===== src/rtl/tmr_vote_monitor.sv =====
// Registered majority voter and fault monitor for three redundant ALU lanes.
// Each lane word is {carry, result}; the voted word, health flags, per-lane
// error totals and the redundancy mode all update one clock after a valid sample.
module tmr_vote_monitor #(
  parameter int unsigned WIDTH        = 32,
  parameter int unsigned CNT_W        = 16,
  parameter int unsigned FAULT_THRESH = 4
) (
  input  logic             clk,
  input  logic             rst_n,
  input  logic             in_valid,
  input  logic [WIDTH-1:0] r1,
  input  logic [WIDTH-1:0] r2,
  input  logic [WIDTH-1:0] r3,
  input  logic             c1,
  input  logic             c2,
  input  logic             c3,
  input  logic             clr_counts,
  output logic             out_valid,
  output logic [WIDTH-1:0] voted_result,
  output logic             voted_c_out,
  output logic             err_flag,
  output logic             uncorrectable,
  output logic [2:0]       lane_fault,
  output logic [CNT_W-1:0] err_cnt1,
  output logic [CNT_W-1:0] err_cnt2,
  output logic [CNT_W-1:0] err_cnt3,
  output logic [1:0]       mode
);

  localparam int unsigned WW = WIDTH + 1;
  localparam int unsigned CW = $clog2(FAULT_THRESH + 1);
  localparam logic [CNT_W-1:0] CNT_MAX     = {CNT_W{1'b1}};
  localparam logic [CW-1:0]    CONSEC_LAST = CW'(FAULT_THRESH - 1);
  localparam logic [CW-1:0]    CONSEC_CAP  = CW'(FAULT_THRESH);

  typedef enum logic [1:0] {
    TRIPLEX = 2'd0,
    DUPLEX  = 2'd1,
    FAILED  = 2'd2
  } mode_t;

  mode_t            mode_q, mode_d;
  logic             out_valid_q, out_valid_d;
  logic [WW-1:0]    voted_q, voted_d;
  logic             err_flag_q, err_flag_d;
  logic             unc_q, unc_d;
  logic [2:0]       fault_q, fault_d;
  logic [CNT_W-1:0] cnt_q [3];
  logic [CNT_W-1:0] cnt_d [3];
  logic [CW-1:0]    consec_q [3];
  logic [CW-1:0]    consec_d [3];

  logic [WW-1:0]    w [3];
  logic [WW-1:0]    maj;
  logic [WW-1:0]    lowest;
  logic [WW-1:0]    vote;
  logic [2:0]       healthy;
  logic [2:0]       mism_raw;
  logic [2:0]       mism;
  logic [2:0]       at_last;
  logic [2:0]       retire;
  logic             any_pair_eq;
  logic             samp_unc;

  // State register: every output comes straight from a flop here.
  always_ff @(posedge clk or negedge rst_n) begin
    if (!rst_n) begin
      mode_q      <= TRIPLEX;
      out_valid_q <= 1'b0;
      voted_q     <= '0;
      err_flag_q  <= 1'b0;
      unc_q       <= 1'b0;
      fault_q     <= '0;
      cnt_q       <= '{default: '0};
      consec_q    <= '{default: '0};
    end else begin
      mode_q      <= mode_d;
      out_valid_q <= out_valid_d;
      voted_q     <= voted_d;
      err_flag_q  <= err_flag_d;
      unc_q       <= unc_d;
      fault_q     <= fault_d;
      cnt_q       <= cnt_d;
      consec_q    <= consec_d;
    end
  end

  // Vote, classify lanes and compute every next-state value.
  always_comb begin
    w[0] = {c1, r1};
    w[1] = {c2, r2};
    w[2] = {c3, r3};
    healthy     = ~fault_q;
    maj         = (w[0] & w[1]) | (w[0] & w[2]) | (w[1] & w[2]);
    any_pair_eq = (w[0] == w[1]) || (w[0] == w[2]) || (w[1] == w[2]);

    // Lowest-index unretired lane; lane 1 when nothing is left.
    if (healthy[0])      lowest = w[0];
    else if (healthy[1]) lowest = w[1];
    else if (healthy[2]) lowest = w[2];
    else                 lowest = w[0];

    vote     = lowest;
    samp_unc = 1'b0;
    mism     = '0;
    if (mode_q == TRIPLEX) begin
      vote     = maj;
      samp_unc = !any_pair_eq;
    end

    for (int k = 0; k < 3; k++) begin
      mism_raw[k] = healthy[k] && (w[k] != vote);
      at_last[k]  = (consec_q[k] == CONSEC_LAST);
    end

    case (mode_q)
      TRIPLEX: mism = mism_raw;
      DUPLEX: begin
        // A disagreement between the two survivors blames both of them.
        samp_unc = |mism_raw;
        mism     = samp_unc ? healthy : 3'b000;
      end
      default: begin
        samp_unc = 1'b1;
        mism     = mism_raw;
      end
    endcase

    retire = (mode_q != FAILED) ? (mism & at_last) : 3'b000;

    mode_d      = mode_q;
    out_valid_d = in_valid;
    voted_d     = voted_q;
    err_flag_d  = err_flag_q;
    unc_d       = unc_q;
    fault_d     = fault_q;
    cnt_d       = cnt_q;
    consec_d    = consec_q;

    if (in_valid) begin
      voted_d    = vote;
      err_flag_d = |mism;
      fault_d    = fault_q | retire;
      for (int k = 0; k < 3; k++) begin
        if (mism[k]) begin
          consec_d[k] = (consec_q[k] == CONSEC_CAP) ? CONSEC_CAP : consec_q[k] + CW'(1);
          if (cnt_q[k] != CNT_MAX) cnt_d[k] = cnt_q[k] + CNT_W'(1);
        end else begin
          consec_d[k] = '0;
        end
      end
      if (mode_q == FAILED) begin
        mode_d = FAILED;
      end else if ((mode_q == DUPLEX && samp_unc) || ($countones(fault_d) >= 2)) begin
        mode_d = FAILED;
      end else if ($countones(fault_d) == 1) begin
        mode_d = DUPLEX;
      end else begin
        mode_d = TRIPLEX;
      end
      unc_d = samp_unc || (mode_d == FAILED);
    end

    if (clr_counts) cnt_d = '{default: '0};
  end

  assign out_valid     = out_valid_q;
  assign voted_result  = voted_q[WIDTH-1:0];
  assign voted_c_out   = voted_q[WIDTH];
  assign err_flag      = err_flag_q;
  assign uncorrectable = unc_q;
  assign lane_fault    = fault_q;
  assign err_cnt1      = cnt_q[0];
  assign err_cnt2      = cnt_q[1];
  assign err_cnt3      = cnt_q[2];
  assign mode          = mode_q;

endmodule


===== config.mk =====
export PLATFORM = ihp-sg13g2
export DESIGN_NAME = tmr_vote_monitor
export DESIGN_NICKNAME = d
export VERILOG_FILES = /design/src/rtl/tmr_vote_monitor.sv
export SDC_FILE = /design/constraint.sdc
export NUM_CORES = 1
export LEC_CHECK = 0
export ABC_AREA = 1
export BUFFER_PORTS_ARGS = -buffer_cell sg13g2_buf_2
export CAP_MARGIN = 20
export CORE_MARGIN = 25
export CORE_UTILIZATION = 25
export CTS_CLUSTER_SIZE = 5
export DETAILED_ROUTE_END_ITERATION = 8
export PLACE_DENSITY = 0.42
export RECOVER_POWER = 50
export SKIP_LAST_GASP = 1
export SLEW_MARGIN = 20
export SYNTH_ARGS = -nofsm -noshare
export SYNTH_HDL_FRONTEND = slang
export SYNTH_SLANG_ARGS = --single-unit

===== constraint.sdc =====
create_clock -name clk -period 4.5 [get_ports clk]
set_clock_uncertainty 0.15 [all_clocks]
set_input_delay 0.225 -clock clk [delete_from_list [all_inputs] [get_ports clk]]
set_output_delay 0.225 -clock clk [all_outputs]
set_load 0.01 [all_outputs]

==> results list, run 1 <==
- Result of the run: complete, but fails checks
* Filler instances: 4814
- Number of routed nets with antenna violations: 0
- Routed vias: between 10000 and 15000
- Static timing analysis puts the maximum clock frequency at 280 MHz.
- For this run, the number of Yosys warnings is 1.
* Number of max-fanout violations in the final report: 1
* Clock Pin Slew Worst Setup and Hold Paths: 30 ps
- Total I/O pin count: approximately 190
* Gate Count Post-Synth: 1517
* Final hold slack: 143 ps
* Number of antenna violations at the first check in global routing: 0
- Data required time at the worst endpoint: between 4000 and 5000 ps
* Die height: approximately 310 um
- Total clock buffers created by CTS: 17
- During tapcell insertion the tool placed 0 well taps.
* Fraction of layout cells with a size suffix above 1: 10.9%
- Rel. slew slack: 82.9%
* DRC violations left: 0
- For this block, the initial DRC count from the detailed router was roughly 640.
- Clock tree from TritonCTS: built
- Counting flops and latches in the post-synthesis netlist gives 98.
- The number of endpoints with negative hold slack in the final report was 0.
* Kind of launch point of the worst setup path: flip-flop
* Total standard cell area after synthesis: 0.0171 sq mm
- DR pass1 iterations: 4
- Total routed wire length on the Metal2 layer: 26600 um
* Final non-filler cell area: ~0.019 sq mm
* Synthesis-to-finish area growth: 11.2%
- The final layout contains routed wiring with a total length of 56700 um.
- At the end of routability-driven placement, the weighted congestion stood at ~0.53.
- Dividing the detail-routed wire length by the instance count gives about 33 um.
- Once the clock tree was built, the resizer swapped 0 gates to a different size.
- Syn nets: 1620
- For this run, the total global-route usage over all layers was measured as 7.60%.
* Number of pins with negative max-slew slack in the final report: 0
* Effective utilization at floorplan: 25.5%
- For the finished layout, the period the worst path requires is about 3600 ps.
- The checks that failed: fanout limit.
- Final period util: just under 80%
- Buffers on Ports: 191
* Post-cts hold buffer count: 3
- Clock tree synthesis found a total of 98 sinks.
* Biggest area contributors in the synthesized netlist: sg13g2_dfrbpq_1 28%, sg13g2_nand2_1 16%, sg13g2_nor2_1 8.3%
- Highest ir drop seen on vdd: 0.00289 V
* Maximum number of pins on one net before global-route repair: 17
* Number of inserted diodes: 0
- Full die area: 0.0970 sq mm
- Worst min path class: reg -> reg
- For the worst setup path, the data arrival time is 3610 ps.
- In the layout the commonest cells are 388 x sg13g2_nand2_1, 196 x sg13g2_nor2_1, 167 x sg13g2_buf_1.
- Summed over all failing endpoints, the final setup total negative slack is 0 ps.
- Die span in x: approximately 310 um
* Vias in the first global route: 10500
* Max-cap violations: 0
- After synthesis, the mean cell area works out to 11.3 sq um.
* Most common cell after layout, fill and taps aside: sg13g2_nand2_1
* CTS root buffer: sg13g2_buf_8
- Total cell area at the placement stage: 0.0183 sq mm
* Final setup slack of the worst path: slightly above 900 ps
- Crit path capture type: flip-flop
- For this run the aggregate overflow at the end of global routing stands at 0.
* Area share of the largest cell type after synthesis: 28.1%
* Dominant register cell in the synthesized netlist: sg13g2_dfrbpq_1
- Flip-flop and latch area: slightly below 0.005 sq mm
- CP max FO: 8
* Detail-routed via count per cell: 5.95
* Placement-stage worst setup slack: 929 ps
* Sum of Metal4 wire segment lengths after detailed routing: 1130 um
- H-tree depth reported by CTS: 4
- Summed over all nets, the half-perimeter wirelength after detailed placement is 48100 um.
* Power density normalized to cell area: around 130 mW/mm^2
- Number of failing setup endpoints in the final timing report: 0
* Reported leakage power: 3030 nW
- Power Total: roughly 2.4 mW
- Transition at the pin with the smallest max-transition slack: 428 ps
- Share of the yosys chip area belonging to registers: 28.1%
* Number of buffers inserted by post-CTS setup repair: 0
* Core area: 0.0670 sq mm
- Area occupied by multi-input gates: 0.0104 sq mm
* Later-pin clock latency in the skew report: 310 ps
* Cell Rows: 68
- The worst setup path is of the reg -> reg kind.
* First-pass GRT wire length: 81500 um
* Buffer levels on the longest clock path: 2
* Net count reported at finish: 1802
- Length of routed Metal3 wiring: 28900 um
- RSZ-0062 raised after global routing: false
- Count of cell types in the netlist: 34
- Dominant cell type by area after synthesis: sg13g2_dfrbpq_1
worst max-delay path, stage by stage (launching register included):
cell	delay (ps)
sg13g2_dfrbpq_1	200
sg13g2_buf_1	180
sg13g2_a21oi_2	190
sg13g2_buf_1	250
sg13g2_buf_1	210
sg13g2_buf_1	160
sg13g2_nand2_1	70
sg13g2_nand3_1	80
sg13g2_nand2_2	100
sg13g2_xnor2_1	110
sg13g2_nor3_1	210
sg13g2_nand2_1	140
sg13g2_nor2_1	90
sg13g2_nand3_1	130
sg13g2_nand2_1	60
sg13g2_nand3_1	160
sg13g2_nand2_2	100
sg13g2_nand2b_2	80
sg13g2_nand2_2	60
sg13g2_nor2_2	50
sg13g2_nand2_2	60
sg13g2_buf_1	170
sg13g2_buf_1	190
sg13g2_nor2_1	80
sg13g2_nand2_2	40
sg13g2_nand2_1	50
sg13g2_nor2_1	60
where the power goes:
part	internal, mW	total, mW	switching (mW)
Clock	0.543	0.851	0.306
Combinational	0.128	0.368	0.240
Sequential	1.21	1.23	0.0153
Total	1.88	2.44	0.561
flip-flops by register name, summed over array words and instances (netlist names):
register       flops
consec_q           9
err_flag           1
err_cnt1          16
uncorrectable      1
err_cnt3          16
voted_q           33
lane_fault         3
err_cnt2          16
out_valid          1
mode               2
layout make-up:
| class | count | area share [%] |
|---|---|---|
| clock buffers | 17 | 3.94 |
| repair buffers | 272 | 11.5 |
| inverters | 147 | 4.35 |
| multi-input cells | 1163 | 54.6 |
| clock inverters | 14 | 0.401 |
| flip-flops and latches | 98 | 25.2 |
kinds of logic (layout without fill, tap and decap cells):
family	count (synthesis)	after routing	share of synthesized area, %
buffers and inverters	256	450	11.2
AND/OR/NAND/NOR	894	894	42.6
XOR/XNOR	94	94	7.98
AO/OA/AOI/OAI	173	173	9.91
flip-flops	98	98	28.1
multiplexers	2	2	0.212
through the flow:
| step | util [%] | cells |
|---|---|---|
| after floorplan | - | 1517 |
| after global placement | 27.3 | 1677 |
| after detailed placement | 27.3 | 1677 |
| after CTS | 28.6 | 1711 |
| after global routing | 28.4 | 1711 |
| final | 28.4 | 1711 |
worst paths after layout:
check	from	to	slack, ps	cells past startpoint
max reg2reg	lane_fault[1]$_DFFE_PN0P_	err_cnt1[14]$_DFFE_PN0P_	930	26
max in group asynchronous	rst_n	err_cnt1[10]$_DFFE_PN0P_	2760	6
min	voted_q[1]$_DFFE_PN0P_	voted_q[1]$_DFFE_PN0P_	140	2
min in group asynchronous	rst_n	voted_q[22]$_DFFE_PN0P_	420	2
min reg2reg	voted_q[1]$_DFFE_PN0P_	voted_q[1]$_DFFE_PN0P_	140	2
max	lane_fault[1]$_DFFE_PN0P_	err_cnt1[14]$_DFFE_PN0P_	930	26
routing by layer:
layer | vias up | part of all wire (%) | GRT usage (%)
Metal3 | 137 | 51 | 13.9
Metal2 | 4785 | 47 | 16.7
Metal4 | 0 | 2.0 | 0
Metal1 | 5267 | - | -
Metal5 | - | 0 | 0
synth_stat cells, types with 11 or more instances:
master           instances
sg13g2_nor2b_1          21
sg13g2_buf_2            14
sg13g2_dfrbpq_1         98
sg13g2_o21ai_1          49
sg13g2_xor2_1           32
sg13g2_xnor2_1          62
sg13g2_inv_1           142
sg13g2_a21oi_1          92
sg13g2_nand2_1         388
sg13g2_nor2_1          196
sg13g2_nand2_2          37
sg13g2_buf_1            74
sg13g2_nand3_1         142
sg13g2_a221oi_1         11
sg13g2_nor2_2           14
sg13g2_nand4_1          20
sg13g2_nor3_1           40
No activity file was read; power rests on OpenSTA's default activity.
==> run 2: changes to the inputs <==
==> constraint.sdc (replaced) <==
create_clock -name clk -period 3.7 [get_ports clk]
set_clock_uncertainty 0.15 [all_clocks]
set_input_delay 0.185 -clock clk [delete_from_list [all_inputs] [get_ports clk]]
set_output_delay 0.185 -clock clk [all_outputs]
set_load 0.01 [all_outputs]
==> results list, run 2 (synthesis gave the netlist of run 1 again) <==
- Result of the run: complete, but fails checks
- The checks that failed: fanout limit.
- The half-perimeter wire length after detailed placement was 49200 um (+2.2%).
- Full die area: 0.0970 sq mm (unchanged)
- Number of routed nets with antenna violations: 0 (unchanged)
- Clock Pin Slew Worst Setup and Hold Paths: 40 ps (about the same)
- Vias in the first global route: 10500 (+0.63%)
- DRC violations left: 0 (unchanged)
- The worst ir drop on vdd is 0.00240 V (-17%).
- The worst hold path belongs to the class in -> async.
* H-tree depth reported by CTS: 4 (unchanged)
- Fraction of layout cells with a size suffix above 1: 12.2% (+1.4 points)
- Ranked by flip-flop count, first place goes to voted_q.
- Number of antenna violations at the first check in global routing: 0 (unchanged)
- Total clock buffers created by CTS: 17 (unchanged)
- Time the final worst path needs with I/O delays and setup: 3150 ps (-424 ps)
* Number of well taps: 0 (unchanged)
- CP max FO: 8 (unchanged)
* Clock tree from TritonCTS: built
- The number of I/O pins is 192 (unchanged).
- Maximum number of pins on one net before global-route repair: 17 (unchanged)
- Worst path arrival time: 3170 ps (-440 ps)
- Max-cap violations: 0 (unchanged)
- The total length of routed wires is 58000 um (+2.4%).
- Reported leakage power: 3030 nW (-0.18%)
- Remaining Overflow, GRT: 0 (unchanged)
- Overall Global Routing Usage: 7.77% (+0.17 points)
- The number of nets in the layout is 1809 (+0.39%).
- The data required time at the worst endpoint is 3730 ps (-810 ps).
- Buffer levels on the longest clock path: 2 (unchanged)
- Clk sinks: 98 (unchanged)
- The share of the clock period used by the worst path is 85.0% (+5.7 points).
- Effective utilization at floorplan: 25.5% (unchanged)
- The placer's final routability congestion estimate was 0.538 (+0.98%).
- The count of inserted antenna diode cells came to 0 (unchanged).
* Most used cells in the layout excluding fill and tap cells: 388 x sg13g2_nand2_1, 196 x sg13g2_nor2_1, 156 x sg13g2_inv_1
- The worst slack after detailed placement was 536 ps (-393 ps).
- Rel. slew slack: 82.4% (-0.49 points)
- Later-pin clock latency in the skew report: 310 ps (about the same)
- STA classifies the critical path startpoint as a flip-flop.
* Buffers on Ports: 191 (unchanged)
* Number of pins with negative max-slew slack in the final report: 0 (unchanged)
* Sum of Metal4 wire segment lengths after detailed routing: 1160 um (+3.3%)
- The sum of routed wire segments on Metal2 was 27500 um (+3.2%).
* RSZ-0062 raised after global routing: false
- The first-pass GRT wire length was 83100 um (+1.9%).
- Leaving out fill and tap cells, the most frequent cell in the layout is sg13g2_nand2_1.
* Routed vias: 10300 (+0.60%)
- The number of rows created at floorplan was 68 (unchanged).
- The total Metal3 wirelength after detailed routing is 29400 um (+1.5%).
- CTS root buffer: sg13g2_buf_8
* Number of buffers inserted by post-CTS setup repair: 0 (unchanged)
- The initial DRC count is 645 (+0.62%).
* Cells resized by post-CTS repair: 0 (unchanged)
* Detail-routed via count per cell: 5.97 (+0.19%)
- The number of detailed-routing iterations run before antenna repair came to 5 (+1).
- Crit path capture type: flip-flop
- The sum of negative setup slack is 0 ps (unchanged).
- Flip-flop count of the largest register, all copies and words added: 33 (unchanged)
- Critical Setup Path Class: reg -> reg
- The number of endpoints with negative hold slack in the final report is 0 (unchanged).
- Number of max-fanout violations in the final report: 1 (unchanged)
- The power density over the cells came to 157 mW/mm^2 (+22%).
* Wirelength per Cell: 33.8 um (+2.0%)
- The count of endpoints failing setup in the final report is 0 (unchanged).
* Die height: 312 um (unchanged)
* Core area: 0.0670 sq mm (unchanged)
* Max Clk Rate: 318 MHz (+13%)
* Transition at the pin with the smallest max-transition slack: 440 ps (+12.2 ps)
- The die span in x was 312 um (unchanged).
- The area growth from synthesis to layout is 11.8%.
- Filler instances: 4819 (+0.10%)
- Final setup slack of the worst path: 554 ps (-376 ps)
run 2: changes by cell type in the layout (fill, tap and decap cells not counted):
cell,previous run,this run
sg13g2_dlygate4sd3_1,3,2
sg13g2_buf_8,1,2
sg13g2_buf_2,102,125
sg13g2_buf_1,167,151
run 2: worst paths after layout:
path	start	end	slack, ps	cells after the start
worst max-delay path	lane_fault[1]$_DFFE_PN0P_	err_cnt2[5]$_DFFE_PN0P_	550	26
worst min-delay path	rst_n	consec_q[7]$_DFFE_PN0P_	120	1
worst max register to register	lane_fault[1]$_DFFE_PN0P_	err_cnt2[5]$_DFFE_PN0P_	550	26
worst min register to register	voted_q[13]$_DFFE_PN0P_	voted_q[13]$_DFFE_PN0P_	150	2
max in group asynchronous	rst_n	err_cnt2[3]$_DFFE_PN0P_	2370	5
min in group clk	r3[9]	voted_q[9]$_DFFE_PN0P_	140	5
run 2: metrics by stage:
stage / cell area [sq um] / util, % / cells / power [mW] / hold slack [ps]
CTS: 19200 / 28.7 / 1718 / 3.03 / 5.21
global placement: 18400 / 27.5 / 1685 / 1.97 / 136
finish: 19100 / 28.5 / 1718 / 2.99 / 122
detailed placement: 18400 / 27.5 / 1685 / 1.96 / 137
global route: 19100 / 28.5 / 1718 / 3.12 / 115
floorplan: 17100 / - / 1517 / 1.76 / 67.2
run 2: cell type report:
class / count / area (sq um) / share of cell area (%)
Clock inverter: 14 / 76.2 / 0.399
Clock buffer: 17 / 749 / 3.92
Timing Repair Buffer: 279 / 2290 / 12.0
Sequential cell: 98 / 4800 / 25.1
Multi-Input combinational cell: 1163 / 10400 / 54.3
Inverter: 147 / 827 / 4.33
run 2: worst max-delay path, stage by stage, from the launching register on:
cell and delay (ps):
sg13g2_dfrbpq_1 250, sg13g2_buf_1 270, sg13g2_buf_1 230, sg13g2_nand2_1 110, sg13g2_nand2_1 60, sg13g2_nand2_1 50, sg13g2_nand3_1 90, sg13g2_nand2_2 90
sg13g2_nand2_1 50, sg13g2_nand2_1 110, sg13g2_nand3_1 90, sg13g2_nor2_1 40, sg13g2_nand2_1 70, sg13g2_nor2_1 90, sg13g2_nand2_1 100, sg13g2_nand2_1 60
sg13g2_nand3_1 70, sg13g2_buf_1 100, sg13g2_nand2_1 70, sg13g2_nor2_1 140, sg13g2_nand2b_1 230, sg13g2_inv_4 70, sg13g2_buf_1 130, sg13g2_nand2_1 80
sg13g2_nor2b_1 90, sg13g2_nor2_1 50, sg13g2_nor3_1 70
run 2: layer usage:
metal   vias to the layer above  share of wire [%]  global-route usage, %
Metal1                     5281                  -                      -
Metal2                     4785                 47                   17.1
Metal3                      182                 51                   14.2
Metal4                        2                2.0                 0.0611
Metal5                        -              0.038                      0
run 2: report_power, final:
group | internal [mW] | switching (mW) | total (mW)
sequential | 1.47 | 0.0204 | 1.49
combinational | 0.155 | 0.294 | 0.449
clock | 0.660 | 0.389 | 1.05
run 2: what timing repair did:
action,4_1_cts,5_1_grt
endpoints found under the hold margin,2,0
hold buffers,2,0
setup endpoints to repair,0,0
==> run 3: changes to the inputs <==
--- a/config.mk
+++ b/config.mk
@@ -5,15 +5,15 @@
 export SDC_FILE = /design/constraint.sdc
 export NUM_CORES = 1
 export LEC_CHECK = 0
-export ABC_AREA = 1
 export BUFFER_PORTS_ARGS = -buffer_cell sg13g2_buf_2
 export CAP_MARGIN = 20
 export CORE_MARGIN = 25
 export CORE_UTILIZATION = 25
 export CTS_CLUSTER_SIZE = 5
 export DETAILED_ROUTE_END_ITERATION = 8
-export PLACE_DENSITY = 0.42
+export PLACE_DENSITY = 0.41
 export RECOVER_POWER = 50
+export REMOVE_ABC_BUFFERS = 1
 export SKIP_LAST_GASP = 1
 export SLEW_MARGIN = 20
 export SYNTH_ARGS = -nofsm -noshare
==> results list, run 3 <==
* Power density normalized to cell area: 141 mW/mm^2 (-9.8%)
* Cell Rows: 75 (+10%)
* Length of routed Metal3 wiring: 34800 um (+18%)
* Net count reported at finish: 1935 (+7.0%)
- The highest metal layer carrying signal wires in the routed design is Metal5.
- The initial DRC count was 875 (+36%).
* Total buffers and inverters traversed by the critical path: 4 (-1)
- The flip-flop and latch count after synthesis came to 98 (unchanged).
* Wirelength per Cell: 39.2 um (+16%)
- The final number of max-transition violations was 0 (unchanged).
- Number of routed nets with antenna violations: 0 (unchanged)
* Total I/O pin count: 192 (unchanged)
- The portion of total power attributed to combinational logic is 17.9% (+2.9 points).
- In this run the critical register-to-register path is captured at err_cnt3[10]$_DFFE_PN0P_.
- Sum of Metal4 wire segment lengths after detailed routing: 2930 um (+150%)
- Number of well taps: 0 (unchanged)
- Most used cells in the layout excluding fill and tap cells: 262 x sg13g2_buf_1, 171 x sg13g2_nor2_1, 151 x sg13g2_a21oi_1
* Internal power contribution: 2.35 mW (+2.9%)
- The final critical path time including I/O delays and setup was 3190 ps (+41.7 ps).
- Final period util: 86.2% (+1.1 points)
- Core area: 0.0811 sq mm (+21%)
- Share of the yosys chip area belonging to registers: 23.4% (-4.7 points)
* Number of buffers inserted by post-CTS setup repair: 0 (unchanged)
- The maximum fanout along the worst path was 8 (unchanged).
* First-pass GRT wire length: 102000 um (+22%)
- The worst-case reg-to-reg path depth came to 16 (-38%).
* Area share of the largest cell type after synthesis: 23.4% (-4.7 points)
- Data required time at the worst endpoint: 3670 ps (-60 ps)
- The number of detailed-routing iterations run before antenna repair is 5 (unchanged).
* Maximum number of pins on one net before global-route repair: 17 (unchanged)
- The CTS buffer count came to 17 (unchanged).
- The total number of H-tree levels was 4 (unchanged).
- In this run the critical register-to-register path is launched from mode[1]$_DFFE_PN0P_.
* Synthesis-to-finish area growth: 7.16%
* Reported leakage power: 3740 nW (+24%)
* Max Clk Rate: 314 MHz (-1.3%)
- The worst setup path is captured at a flip-flop.
- The number of clock sinks seen by CTS was 98 (unchanged).
- Power Total: 3.11 mW (+3.8%)
- The mean instance size in the synthesized netlist was 12.6 sq um (+12%).
- The worst ir drop on vdd came to 0.00257 V (+6.8%).
* CP Depth: 16 (-38%)
* Critical Setup Path Class: reg -> reg
* Worst path arrival time: 3150 ps (-20 ps)
- The number of gates resized after cts is 0 (unchanged).
- Among all flip-flop cells after synthesis, the most frequent one is sg13g2_dfrbpq_1.
* Cell family contributing the most delay on the critical path: simple AND/OR/NAND/NOR gates
- The count of endpoints failing setup in the final report came to 0 (unchanged).
* Die height: 337 um (+8.1%)
- Dominant cell type by area after synthesis: sg13g2_dfrbpq_1
* Critical path's slowest cell: sg13g2_nor4_1
* Number of inserted diodes: 0 (unchanged)
* CTS root buffer: sg13g2_buf_16
- Setup tns final: 0 ps (unchanged)
- The initial cell density of the core came to 25.3% (-0.19 points).
* Final hold slack: 110 ps (-11.5 ps)
- Fraction of layout cells with a size suffix above 1: 8.30% (-3.9 points)
* Buffer levels on the longest clock path: 2 (unchanged)
- Worst setup path start: mode[1]$_DFFE_PN0P_
* Most common cell after layout, fill and taps aside: sg13g2_buf_1
- Clock tree from TritonCTS: built
* Count of cell types in the netlist: 39 (+15%)
- The final design instance area without fill came to 0.0220 sq mm (+15%).
- Most common library cells after synthesis: 171 x sg13g2_nor2_1, 151 x sg13g2_a21oi_1, 136 x sg13g2_o21ai_1
- The number of max-fanout violations in the final report was 1 (unchanged).
* Kind of launch point of the worst setup path: flip-flop
- Total routed wire length on the Metal2 layer: 34600 um (+26%)
- The final cell count without fillers is 1844 (+7.3%).
* Placement-stage worst setup slack: 553 ps (+16.8 ps)
* Final setup slack of the worst path: 512 ps (-41.7 ps)
- Result of the run: complete, but fails checks
- Remaining Overflow, GRT: 0 (unchanged)
- The full die area is 0.113 sq mm (+17%).
- Clock Pin Slew Worst Setup and Hold Paths: 30 ps (about the same)
- Die span in x: 337 um (+8.1%)
* DRC violations left: 0 (unchanged)
- The insertion delay of the later-clocked pin in the worst-skew pair is 250 ps (-60 ps).
* Violations in the final reports: fanout limit
- Buffers on Ports: 191 (unchanged)
* Top register by number of flip-flops: voted_q
- Worst min path class: in -> reg
- Worst path cell trace: or2_1 -> buf_1 -> buf_1 -> nor2_1 -> o21ai_1 -> nand4_1 -> nor4_1 -> and4_1 -> a21oi_1 -> o21ai_1 -> a21oi_2 -> nand3_1 -> buf_1 -> buf_1 -> or3_1 -> a21oi_1
- The cell area after synthesis came to 0.0205 sq mm (+20%).
- Worst reg-to-reg setup slack: 510 ps (-40 ps)
- Rel. slew slack: 81.3% (-1.2 points)
- The overall fraction of global-route tracks in use was 8.25% (+0.48 points).
- The proportion of power drawn by the clock network was 34.1% (-1.0 points).
- The total placed instance area came to 0.0212 sq mm (+15%).
* Routed WL: 72400 um (+25%)
- The half-perimeter wire length after detailed placement came to 60900 um (+24%).
* Critical path's most frequent cell: sg13g2_buf_1
- By instance count, the leading cell after synthesis is sg13g2_nor2_1.
* # placed instances: 1806 (+7.2%)
* Gate Count Post-Synth: 1633 (+7.6%)
- Share of total power in sequential cells: 48.0% (-1.9 points)
* Post-cts hold buffer count: 0 (-2)
- In this run the worst setup path terminates at err_cnt3[10]$_DFFE_PN0P_.
- The number of flip-flops under the largest register name was 33 (unchanged).
- Switching power: 0.751 mW (+6.8%)
* Transition at the pin with the smallest max-transition slack: 470 ps (+29.3 ps)
* Detail-routed via count per cell: 6.70 (+12%)
* Filler instances: 5819 (+21%)
* Sw Share: 24.2% (+0.68 points)
* Delay of the slowest critical-path stage: 300 ps (+30 ps)
- The number of vias in the routed layout came to 12400 (+21%).
* Biggest area contributors in the synthesized netlist: sg13g2_dfrbpq_1 23%, sg13g2_a21oi_1 6.7%, sg13g2_nor2_1 6.0%
- The end-of-flow core utilization was 27.1% (-1.4 points).
- The number of endpoints with negative hold slack in the final report was 0 (unchanged).
* Number of antenna violations at the first check in global routing: 0 (unchanged)
- The number of max-cap violations is 0 (unchanged).
* Ys Warns: 1 (unchanged)
- The placer's final routability congestion estimate is 0.562 (+4.4%).
* Vias in the first global route: 12500 (+19%)
- RSZ-0062 raised after global routing: false
==> run 3: cell types whose count changed in the layout (fill, tap and decap cells not counted), moves of 53 or more <==
| cell | before | now |
|---|---|---|
| sg13g2_buf_1 | 151 | 262 |
| sg13g2_o21ai_1 | 49 | 136 |
| sg13g2_nand3_1 | 142 | 44 |
| sg13g2_inv_1 | 156 | 86 |
| sg13g2_mux2_1 | 2 | 55 |
| sg13g2_a21oi_1 | 92 | 151 |
| sg13g2_nand2b_1 | 9 | 62 |
| sg13g2_nand2_1 | 388 | 98 |
==> run 3: cell families (layout without fill, tap and decap cells) <==
family	after synthesis	after routing	synth area share, %
xor+xnor	113	113	7.99
simple gates	701	701	30.9
compound gates	387	387	18.8
flops	98	98	23.4
buf+inv	276	487	13.8
mux	58	58	5.15
==> run 3: worst min path at each step <==
stage / start / to / slack [ps] / cells past startpoint
2_1_floorplan: in_valid / out_valid$_DFF_PN0_ / 70 / 0
5_1_grt: r1[30] / voted_q[30]$_DFFE_PN0P_ / 10 / 5
6_report: r1[4] / voted_q[4]$_DFFE_PN0P_ / 110 / 5
3_3_place_gp: voted_q[27]$_DFFE_PN0P_ / voted_q[27]$_DFFE_PN0P_ / 130 / 2
3_5_place_dp: voted_q[27]$_DFFE_PN0P_ / voted_q[27]$_DFFE_PN0P_ / 130 / 2
4_1_cts: r2[29] / voted_q[29]$_DFFE_PN0P_ / 40 / 5
==> run 3: power groups by stage <==
stage / Combinational, mW / Sequential (mW) / Clock (mW)
after floorplan: 0.242 / 1.51 / 0
after global placement: 0.554 / 1.50 / 0
after detailed placement: 0.553 / 1.50 / 0
after CTS: 0.556 / 1.49 / 1.09
after global routing: 0.609 / 1.49 / 1.15
final: 0.556 / 1.49 / 1.06
==> run 3: layer usage <==
metal,up-vias,GRT usage (%)
Metal1,6064,-
Metal3,369,14.4
Metal5,-,0
Metal2,5922,19.0
Metal4,9,0.102
==> run 3: worst min-delay path, delay by kind of cell <==
family,cells,cell delay [ps]
buf+inv,1,60
compound gates,2,110
simple gates,2,90
==> run 3: area by class of cell <==
type	count	area [sq um]	share of cell area (%)
Clock buffer	17	771	3.50
Clock inverter	14	76.2	0.346
Inverter	73	399	1.81
Multi-Input combinational cell	1259	12900	58.7
Sequential cell	98	4800	21.8
Timing Repair Buffer	383	3050	13.9
